===== config.mk =====
export PLATFORM = ihp-sg13g2
export DESIGN_NAME = countdown_sequencer
export DESIGN_NICKNAME = d
export VERILOG_FILES = /design/src/rtl/countdown_pkg.sv /design/src/rtl/bcd_down_digit.sv /design/src/rtl/countdown_sequencer.sv
export SDC_FILE = /design/constraint.sdc
export NUM_CORES = 1
export LEC_CHECK = 0
export BUFFER_PORTS_ARGS = -buffer_cell sg13g2_buf_2
export CORE_MARGIN = 22
export CORE_UTILIZATION = 53
export DETAILED_ROUTE_END_ITERATION = 6
export PLACE_DENSITY = 0.81
export SYNTH_ARGS = -nofsm -noshare
export SYNTH_HDL_FRONTEND = slang
export SYNTH_SLANG_ARGS = --single-unit

===== constraint.sdc =====
create_clock -name clock -period 1.4 [get_ports clock]
set_clock_uncertainty 0.15 [all_clocks]
set_input_delay 0.21 -clock clock [delete_from_list [all_inputs] [get_ports clock]]
set_output_delay 0.21 -clock clock [all_outputs]
set_load 0.02 [all_outputs]

===== src/rtl/countdown_pkg.sv =====
// Shared types, digit limits and preset validation for the MM:SS countdown sequencer.
package countdown_pkg;

   localparam int unsigned DIGIT_W = 4;
   localparam int unsigned BCD_W   = 16;

   localparam logic [DIGIT_W-1:0] DIGIT_MAX    = 4'd9;
   localparam logic [DIGIT_W-1:0] SEC_TENS_MAX = 4'd5;

   typedef enum logic [2:0] {
      ST_IDLE  = 3'd0,
      ST_READY = 3'd1,
      ST_RUN   = 3'd2,
      ST_PAUSE = 3'd3,
      ST_DONE  = 3'd4
   } state_e;

   // A preset is usable only if it is a well-formed MM:SS value within the minutes limit.
   function automatic logic bcd_valid(input logic [BCD_W-1:0]   v,
                                      input logic [DIGIT_W-1:0] min_tens_max);
      return (v[3:0]   <= DIGIT_MAX)    &&
             (v[7:4]   <= SEC_TENS_MAX) &&
             (v[11:8]  <= DIGIT_MAX)    &&
             (v[15:12] <= DIGIT_MAX)    &&
             (v[15:12] <= min_tens_max);
   endfunction

endpackage


===== src/rtl/bcd_down_digit.sv =====
// One BCD down-counting digit: parallel load, decrement on en, wraps 0 -> MAX with borrow.
module bcd_down_digit
   import countdown_pkg::*;
#(
   parameter int unsigned MAX = 9
) (
   input  logic               clock,
   input  logic               reset,
   input  logic               en,
   input  logic               load,
   input  logic [DIGIT_W-1:0] d,
   output logic [DIGIT_W-1:0] q,
   output logic               borrow_out
);

   logic [DIGIT_W-1:0] q_q;
   logic [DIGIT_W-1:0] q_d;

   always_comb begin
      q_d = q_q;
      if (load) begin
         q_d = d;
      end else if (en) begin
         q_d = (q_q == '0) ? DIGIT_W'(MAX) : q_q - DIGIT_W'(1);
      end
   end

   always_ff @(posedge clock or posedge reset) begin
      if (reset) begin
         q_q <= '0;
      end else begin
         q_q <= q_d;
      end
   end

   assign q          = q_q;
   assign borrow_out = en & (q_q == '0);

endmodule


===== src/rtl/countdown_sequencer.sv =====
// MM:SS BCD countdown controller: prescaler, four-digit borrow chain and load/run/pause/done FSM.
// Optional COUNTDOWN_AUTO_RELOAD_EN: reload the last legal preset on reaching 0000 and keep running.
module countdown_sequencer
   import countdown_pkg::*;
#(
   parameter int unsigned CLK_DIV      = 50_000_000,
   parameter int unsigned MIN_TENS_MAX = 9
) (
   input  logic             clock,
   input  logic             reset,
   input  logic             load,
   input  logic [BCD_W-1:0] preset,
   input  logic             start,
   input  logic             pause,
   input  logic             clear,
   output logic [BCD_W-1:0] digits,
   output logic             running,
   output logic             done,
   output logic             load_err
);

   localparam int unsigned        PRESC_W    = $clog2(CLK_DIV);
   localparam logic [PRESC_W-1:0] PRESC_LAST = PRESC_W'(CLK_DIV - 1);

   state_e             state_q, state_d;
   logic [PRESC_W-1:0] presc_q, presc_d;
   logic               running_q, running_d;
   logic               done_q, done_d;
   logic               load_err_q, load_err_d;
`ifdef COUNTDOWN_AUTO_RELOAD_EN
   logic [BCD_W-1:0]   shadow_q, shadow_d;
`endif

   logic               count_ok_c;
   logic               tick_c;
   logic               dig_load_c;
   logic [BCD_W-1:0]   dig_val_c;
   logic [BCD_W-1:0]   digits_c;
   logic [3:0]         borrow_c;
   logic               done_pulse_c;

   // Counting proceeds in RUN unless clear or an effective pause takes the cycle.
   always_comb begin
      count_ok_c = (state_q == ST_RUN) && !clear && !(pause && !load);
      tick_c     = count_ok_c && (presc_q == PRESC_LAST);
   end

   bcd_down_digit #(.MAX(int'(DIGIT_MAX))) u_sec_units (
      .clock(clock), .reset(reset), .en(tick_c), .load(dig_load_c),
      .d(dig_val_c[3:0]), .q(digits_c[3:0]), .borrow_out(borrow_c[0])
   );

   bcd_down_digit #(.MAX(int'(SEC_TENS_MAX))) u_sec_tens (
      .clock(clock), .reset(reset), .en(borrow_c[0]), .load(dig_load_c),
      .d(dig_val_c[7:4]), .q(digits_c[7:4]), .borrow_out(borrow_c[1])
   );

   bcd_down_digit #(.MAX(int'(DIGIT_MAX))) u_min_units (
      .clock(clock), .reset(reset), .en(borrow_c[1]), .load(dig_load_c),
      .d(dig_val_c[11:8]), .q(digits_c[11:8]), .borrow_out(borrow_c[2])
   );

   bcd_down_digit #(.MAX(MIN_TENS_MAX)) u_min_tens (
      .clock(clock), .reset(reset), .en(borrow_c[2]), .load(dig_load_c),
      .d(dig_val_c[15:12]), .q(digits_c[15:12]), .borrow_out(borrow_c[3])
   );

   // Command decode (clear > load > pause > start), then prescaler and countdown.
   always_comb begin
      state_d      = state_q;
      presc_d      = presc_q;
      dig_load_c   = 1'b0;
      dig_val_c    = '0;
      load_err_d   = 1'b0;
      done_pulse_c = 1'b0;
`ifdef COUNTDOWN_AUTO_RELOAD_EN
      shadow_d     = shadow_q;
`endif

      if (clear) begin
         state_d    = ST_IDLE;
         dig_load_c = 1'b1;
         presc_d    = '0;
      end else if (load) begin
         if (state_q != ST_RUN) begin
            if (bcd_valid(preset, DIGIT_W'(MIN_TENS_MAX))) begin
               state_d    = ST_READY;
               dig_load_c = 1'b1;
               dig_val_c  = preset;
               presc_d    = '0;
`ifdef COUNTDOWN_AUTO_RELOAD_EN
               shadow_d   = preset;
`endif
            end else begin
               load_err_d = 1'b1;
            end
         end
      end else if (pause) begin
         if (state_q == ST_RUN) begin
            state_d = ST_PAUSE;
         end
      end else if (start) begin
         if (state_q == ST_READY || state_q == ST_PAUSE) begin
            state_d = (digits_c == '0) ? ST_DONE : ST_RUN;
         end
      end

      if (count_ok_c) begin
         presc_d = tick_c ? '0 : presc_q + PRESC_W'(1);
`ifdef COUNTDOWN_AUTO_RELOAD_EN
         // Digits sat at 0000 for the pulse cycle; restart from the shadow preset.
         if (digits_c == '0) begin
            dig_load_c = 1'b1;
            dig_val_c  = shadow_q;
         end
`endif
         if (tick_c && digits_c == BCD_W'(16'h0001)) begin
`ifdef COUNTDOWN_AUTO_RELOAD_EN
            if (shadow_q == '0) begin
               state_d = ST_DONE;
            end else begin
               done_pulse_c = 1'b1;
            end
`else
            state_d = ST_DONE;
`endif
         end
         // Guard against a wrap from 0000 to 99:59; should never occur.
         if (borrow_c[3]) begin
            state_d    = ST_DONE;
            dig_load_c = 1'b1;
            dig_val_c  = '0;
         end
      end

      running_d = (state_d == ST_RUN);
      done_d    = (state_d == ST_DONE) | done_pulse_c;
   end

   always_ff @(posedge clock or posedge reset) begin
      if (reset) begin
         state_q    <= ST_IDLE;
         presc_q    <= '0;
         running_q  <= 1'b0;
         done_q     <= 1'b0;
         load_err_q <= 1'b0;
`ifdef COUNTDOWN_AUTO_RELOAD_EN
         shadow_q   <= '0;
`endif
      end else begin
         state_q    <= state_d;
         presc_q    <= presc_d;
         running_q  <= running_d;
         done_q     <= done_d;
         load_err_q <= load_err_d;
`ifdef COUNTDOWN_AUTO_RELOAD_EN
         shadow_q   <= shadow_d;
`endif
      end
   end

   assign digits   = digits_c;
   assign running  = running_q;
   assign done     = done_q;
   assign load_err = load_err_q;

endmodule


==> results.md, run 1 <==
- RSZ-0062 raised after global routing: true
- Critical path required time: 1370 ps
- Vias in the first global route: 3101
- Worst reg2reg setup slack: -110 ps
- Logic pwr share: between 10% and 20%
- Failing checks: setup timing
- Hold path cells: 3
- Sw Pwr: 585.2 µW
- Starting Density: 53.72%
- Crit. End Element: flip-flop
- Clock sink count: 48
- Die width: 143.5 µm
- Outcome: complete, but fails checks
- Min Hold Slack: 20.60 ps
- Worst slack, placed: -140.3 ps
- Fraction of layout cells with a size suffix above 1: 25.87%
- Fillcell total: 415
- Clock Power Share: 21.2%
- Sequential share of the synthesized area: 44.83%
- CTS root buf: buf_4
- Core Region: just under 10000 µm²
- Diodes inserted: 0
- Reg power frac: 64.6%
- Critical-path maximum fanout: 3
- Final ANT Viol Nets: 0
- Final Hold Viols: 0
- Sw Ratio: 19.77%
- Vias after detailed routing: between 3000 and 4000
- Global-route wire length before repair: ~19000 µm
- Least-Margin Pin Slew: 227.5 ps
- Reg2reg path depth: 7
- Metal2 WL: 7477 µm
- Max frequency: 0.6643 GHz
- Area Growth Syn to Fin: 39.50%
- WHS Endpoint: u_sec_units.q[3]
- Peak supply drop: approximately 4.3 mV
- Slew HR: 90.93%
- Mapped Nets: 369
- IO Port Bufs: 40
- Cells after Synth: 347
- CTS tree: done
- Tapcell Cnt: 0
- Setup violations, final: 22
- H-Tree Depth: 3
- GRT Util Overall: under 10%
- DRT Pass-1 Iters: 4
- Critical Path Source Type: flip-flop
- DR WL/cell: 23.59 µm
- Clock latency on the worst-skew pair: 240 ps
- Nets@finish: 566
- Routability cong.: 0.5108
- DR iter-0 viols: 311
- R2R Path End: u_sec_tens.q[0]
- CTS Buf Count: 9
- Flops & latches, synth: 48
- Mean Syn Cell Area: 15.12 µm²
- Worst setup margin: -105.4 ps
- I/O pins: 41
- Crit path DAT: ~1500 ps
- Pleak: 0.2079 µW
- Largest net degree at the start of global routing: 9
- Max layer used: Metal4
- Synth warn: 1
- Slew Viols, Final: 0
- Gr ovfl total: 0
- Area of the die: 20590 µm²
- Rows: 26
- Min Tclk post-route: 1505 ps
- Pwr/cell area: 404.5 nW/µm²
- Clock transition at the registers of the reported paths: ~60 ps
- Die Y: ~140 µm
- Type of the worst setup path: flip-flop to flip-flop
- MaxCap Viol Count: 0
- Max-fanout violation count: 0
- Hold Path Origin: preset[3]
- Metal3 routed WL: about 4900 µm
- Clock Path Buffers: 2
- DRC viols: 0
- Int Pwr: 2374 µW
- Metal4 WL: 619 µm
- Hold crit path type: input port to flip-flop
- Mapped cell area: 5245 µm²
- Reg-to-Reg Start: u_sec_tens.q[2]
- Netlist cell types: 32
- Initial antenna violation count: 0
- Tcrit/Tclk final: 107.5%
- HPWL after detailed placement: 9236 µm
- Routed WL: ~13000 µm
- Vias per inst: 6.169
metal layers:
metal | track usage (%) | vias to the layer above
Metal1 | - | 1697
Metal2 | 23.34 | 1564
Metal3 | 11.11 | 126
Metal4 | 0.1167 | 0
Metal5 | 0 | -
placed cells by master, fill, tap and decap left out, types with 2 or more instances in the layout:
cell type	Yosys	layout
a21o_1	18	18
a21oi_1	22	18
a21oi_2	1	5
a22oi_1	9	9
and2_1	17	16
and4_1	5	4
and4_2	1	2
buf_1	12	123
buf_2	0	63
buf_4	0	14
buf_8	1	13
dfrbpq_1	48	37
dfrbpq_2	0	11
dlygate4sd3_1	0	2
inv_1	16	15
mux2_1	7	7
nand2_1	29	25
nand2_2	1	5
nand2b_1	6	5
nand3_1	23	23
nand4_1	10	10
nor2_1	20	15
nor2_2	1	6
nor2b_1	6	4
nor2b_2	0	2
nor3_1	20	13
nor3_2	1	8
nor4_2	6	9
o21ai_1	50	50
or2_1	5	5
or3_1	2	2
or4_1	2	2
flip-flops by register name, summed over array words and instances (netlist names):
signal         count
u_min_units.q      4
state_q            3
presc_q           26
running            1
u_sec_units.q      4
load_err           1
u_min_tens.q       4
done               1
u_sec_tens.q       4
worst max-delay path, cell delays in order, from the launching register on:
cell and delay, ps:
dfrbpq_2 200, nor4_2 230, nand4_1 200, or3_1 190
o21ai_1 100, buf_2 110, o21ai_1 80, mux2_1 130
power groups by stage:
stage | logic [µW] | registers, µW | clock network, µW
final | 422 | 1910 | 626
after CTS | 390 | 1910 | 633
after global placement | 367 | 1940 | 0
after detailed placement | 377 | 1940 | 0
after floorplan | 164 | 1970 | 0
after global routing | 451 | 1910 | 685
cell type report:
| type | instances | area (µm²) | share of cell area (%) |
|---|---|---|---|
| inverters | 16 | 88.91 | 1.215 |
| multi-input cells | 270 | 2850 | 38.95 |
| repair buffers | 199 | 1825 | 24.94 |
| clock buffers | 16 | 181.4 | 2.480 |
| flip-flops and latches | 48 | 2371 | 32.41 |
timing repair:
action	4_1_cts	5_1_grt
setup endpoints to repair	26	39
pin swaps	22	35
setup buffers	10	21
gates resized for setup	23	33
hold buffers	2	0
hold endpoints to repair	2	0
cell families (layout without fill, tap and decap cells):
logic type,Yosys count,in the layout,synth area share [%]
flops,48,48,44.83
simple gates,161,161,29.47
xor+xnor,1,1,0.2767
compound gates,101,101,19.23
mux,7,7,2.421
buf+inv,29,231,3.771
metrics by stage:
step | instance area [µm²] | TNS, ps | power, µW | utilization, % | instances
2_1_floorplan | 5303 | -501.9 | 2137 | - | 347
3_3_place_gp | 6644 | -1592 | 2303 | 68.04 | 504
3_5_place_dp | 6644 | -2533 | 2315 | 68.04 | 504
4_1_cts | 7053 | -392.0 | 2934 | 72.22 | 532
5_1_grt | 7317 | -3257 | 3047 | 74.94 | 549
6_report | 7317 | -1035 | 2960 | 74.94 | 549
synth_stat cells:
master / count / area share, %
nor2_1: 20 / 2.8
and4_1: 5 / 1.4
o21ai_1: 50 / 8.6
a21o_1: 18 / 4.4
nor4_1: 3 / 0.62
nor3_2: 1 / 0.31
nand3b_1: 1 / 0.24
nand2b_1: 6 / 1.0
buf_1: 12 / 1.7
nor4_2: 6 / 2.5
nand3_1: 23 / 4.0
mux2_1: 7 / 2.4
nand2_2: 1 / 0.21
a22oi_1: 9 / 1.9
a21oi_1: 22 / 3.8
nand2_1: 29 / 4.0
and2_1: 17 / 2.9
dfrbpq_1: 48 / 45
nor2b_1: 6 / 1.0
a21oi_2: 1 / 0.28
and4_2: 1 / 0.31
nand4_1: 10 / 2.1
inv_1: 16 / 1.7
or4_1: 2 / 0.55
xnor2_1: 1 / 0.28
buf_8: 1 / 0.45
or2_1: 5 / 0.86
or3_1: 2 / 0.48
a221oi_1: 1 / 0.28
and3_1: 2 / 0.48
nor2_2: 1 / 0.21
nor3_1: 20 / 3.5
worst max path at each step:
stage                       end  depth (start not counted)             from  slack (ps)
2_1_floorplan       presc_q[23]                          7       presc_q[0]        -100
3_3_place_gp   u_min_units.q[3]                          9       preset[10]        -100
3_5_place_dp   u_sec_units.q[2]                          8       preset[10]        -140
4_1_cts         u_min_tens.q[2]                          7  u_sec_tens.q[0]         -70
5_1_grt         u_sec_tens.q[0]                          7  u_sec_tens.q[2]        -190
6_report        u_sec_tens.q[0]                          7  u_sec_tens.q[2]        -110
Power figures use the tool's default switching activity.
==> run 2: changes to the inputs <==
CELL_PAD_IN_SITES_DETAIL_PLACEMENT = 1   (was unset)
CELL_PAD_IN_SITES_GLOBAL_PLACEMENT = 2   (was unset)
CORE_UTILIZATION = 34   (was 53)
PLACE_DENSITY = 0.8   (was 0.81)
==> results.md, run 2 (synthesis results as in run 1) <==
- DRC viols: 0 (unchanged)
- Least-Margin Pin Slew: 248.4 ps (was 227.5 ps)
- Clock sink count: 48 (unchanged)
- Outcome: complete, but fails checks (unchanged)
- Reg2reg path depth: 8 (was 7)
- Critical path required time: 1370 ps (about the same)
- RSZ-0062 raised after global routing: true (unchanged)
- Gr ovfl total: 0 (unchanged)
- DRT Pass-1 Iters: 4 (unchanged)
- Nets@finish: 575 (was 566)
- Failing checks: setup timing (unchanged)
- Rows: 32 (was 26)
- Die width: 168.2 µm (was 143.5 µm)
- Min Tclk post-route: 1485 ps (was 1505 ps)
- Setup violations, final: 31 (was 22)
- Vias in the first global route: 3464 (was 3101)
- Max-fanout violation count: 0 (unchanged)
- Area of the die: 28290 µm² (was 20590 µm²)
- Routability cong.: 0.5292 (was 0.5108)
- Min Hold Slack: 61.75 ps (was 20.60 ps)
- Slew Viols, Final: 0 (unchanged)
- Most frequent cells in the layout: buf_1 (129), buf_2 (64), o21ai_1 (50), dfrbpq_1 (33), nand2_1 (27) (was buf_1 (123), buf_2 (63), o21ai_1 (50), dfrbpq_1 (37), nand2_1 (25))
- Critical Path Source Type: flip-flop (unchanged)
- Placed Cells: 513 (was 504)
- CTS Buf Count: 9 (unchanged)
- Slowest stage delay, CP: 200 ps (was 230 ps)
- Core Region: 14980 µm² (was 9765 µm²)
- CTS tree: done (unchanged)
- Starting Density: 35.02% (was 53.72%)
- Peak supply drop: 4.133 mV (was 4.323 mV)
- Clock latency on the worst-skew pair: 240 ps (about the same)
- Pwr/cell area: 400.9 nW/µm² (was 404.5 nW/µm²)
- Die Y: 168.2 µm (was 143.5 µm)
- Clock Path Buffers: 2 (unchanged)
- Vias per inst: 5.891 (was 6.169)
- CP endpoint: presc_q[20] (was u_sec_tens.q[0])
- Crit. End Element: flip-flop (unchanged)
- Global-route wire length before repair: 22460 µm (was 18990 µm)
- H-Tree Depth: 3 (unchanged)
- Tcrit/Tclk final: 106.1% (was 107.5%)
- Final Hold Viols: 0 (unchanged)
- CTS root buf: buf_4 (unchanged)
- Worst Setup SP: presc_q[23] (was u_sec_tens.q[2])
- TNS Setup: -1280 ps (was -1035 ps)
- Final core occ: 49.41% (was 74.94%)
- Crit path DAT: 1460 ps (was 1480 ps)
- Fillcell total: 1092 (was 415)
- Tapcell Cnt: 0 (unchanged)
- Max frequency: 0.6732 GHz (was 0.6643 GHz)
- R2R Path End: presc_q[20] (was u_sec_tens.q[0])
- DR iter-0 viols: 183 (was 311)
- Clock transition at the registers of the reported paths: 50 ps (was 60 ps)
- Final cell count without fillers: 558 (was 549)
- Worst setup margin: -85.46 ps (was -105.4 ps)
- I/O pins: 41 (unchanged)
- Routed WL: 14280 µm (was 12950 µm)
- GRT Util Overall: 6.858% (was 8.241%)
- CP bufs+invs: 2 (was 1)
- Crit-path cells: and4_2 -> and2_1 -> nand3_1 -> buf_4 -> o21ai_1 -> buf_4 -> o21ai_1 -> mux2_1 (was nor4_2 -> nand4_1 -> or3_1 -> o21ai_1 -> buf_2 -> o21ai_1 -> mux2_1)
- Type of the worst setup path: flip-flop to flip-flop (unchanged)
- Number of cells on the critical path: 8 (was 7)
- DR WL/cell: 25.60 µm (was 23.59 µm)
- Final ANT Viol Nets: 0 (unchanged)
- Commonest non-fill, non-tap cell in the layout: buf_1 (unchanged)
- Highest-delay cell along the critical path: dfrbpq_2 (was nor4_2)
- Top reg by flops: presc_q (unchanged)
- IO Port Bufs: 40 (unchanged)
- HPWL after detailed placement: 10870 µm (was 9236 µm)
- Largest net degree at the start of global routing: 9 (unchanged)
- Hold crit path type: input port to flip-flop (unchanged)
- Initial antenna violation count: 0 (unchanged)
- Pleak: 0.4552 µW (was 0.2079 µW)
- Fraction of layout cells with a size suffix above 1: 27.06% (was 25.87%)
- Reg-to-Reg Start: presc_q[23] (was u_sec_tens.q[2])
- Slew HR: 90.09% (was 90.93%)
- Vias after detailed routing: 3287 (was 3387)
- Worst reg2reg setup slack: -90 ps (was -110 ps)
- Crit-path leading delay family: simple AND/OR/NAND/NOR gates (unchanged)
- MaxCap Viol Count: 0 (unchanged)
- Diodes inserted: 0 (unchanged)
- Worst slack, placed: -169.7 ps (was -140.3 ps)
- Area Growth Syn to Fin: 41.09% (was 39.50%)
- Critical-path maximum fanout: 6 (was 3)
- Number of flip-flops in the largest register: 26 (unchanged)
## run 2: cell count changes in the layout (fill, tap and decap cells not counted), sizes merged
cell         change
buf             +10
dlygate4sd3      -1
## run 2: layout make-up
| cell class | instances | area (µm²) | share of cell area (%) |
|---|---|---|---|
| inverter | 16 | 88.91 | 1.201 |
| multi-input combinational | 270 | 2856 | 38.59 |
| timing repair buffer | 208 | 1896 | 25.62 |
| clock buffer | 16 | 181.4 | 2.452 |
| sequential | 48 | 2379 | 32.14 |
## run 2: what timing repair did
action,in CTS,in global routing
hold buffers,1,0
setup endpoints to repair,43,45
resized for setup,32,26
pin swaps,37,26
endpoints found under the hold margin,1,0
setup buffers,24,11
## run 2: worst register-to-register path, delay by kind of cell, from the launching register on
| kind | cells | stage delay [ps] |
|---|---|---|
| muxes | 1 | 130 |
| buffers and inverters | 2 | 270 |
| DFF | 1 | 200 |
| and+or+nand+nor | 3 | 370 |
| AOI/OAI and AO/OA | 2 | 250 |
## run 2: report_power, final
group	internal [µW]	switching [µW]	total, µW
clock	293	325	618
combinational	187	243	431
sequential	1900	17.1	1920
## run 2: worst min path at each step
stage                            from                to  slack [ps]  cells past startpoint
after global placement    presc_q[19]       presc_q[19]         170                      1
after global routing       preset[10]  u_min_units.q[2]          40                      4
final                       preset[5]   u_sec_tens.q[1]          60                      4
after floorplan            presc_q[6]        presc_q[6]         120                      1
after detailed placement  presc_q[19]       presc_q[19]         170                      1
after CTS                   preset[5]   u_sec_tens.q[1]          50                      4
## run 2: per-stage QoR
step           power, µW  cell area [µm²]
4_1_cts             2963             7252
2_1_floorplan       2137             5303
3_5_place_dp        2338             6724
6_report            2967             7401
3_3_place_gp        2323             6724
5_1_grt             3078             7401
## run 2: layer usage
metal   vias to the layer above  track usage (%)  wire length, µm
Metal1                     1711                -                -
Metal2                     1493            18.90             8317
Metal3                       83            9.514             5469
Metal4                        0           0.1761              498
Metal5                        -                0                0
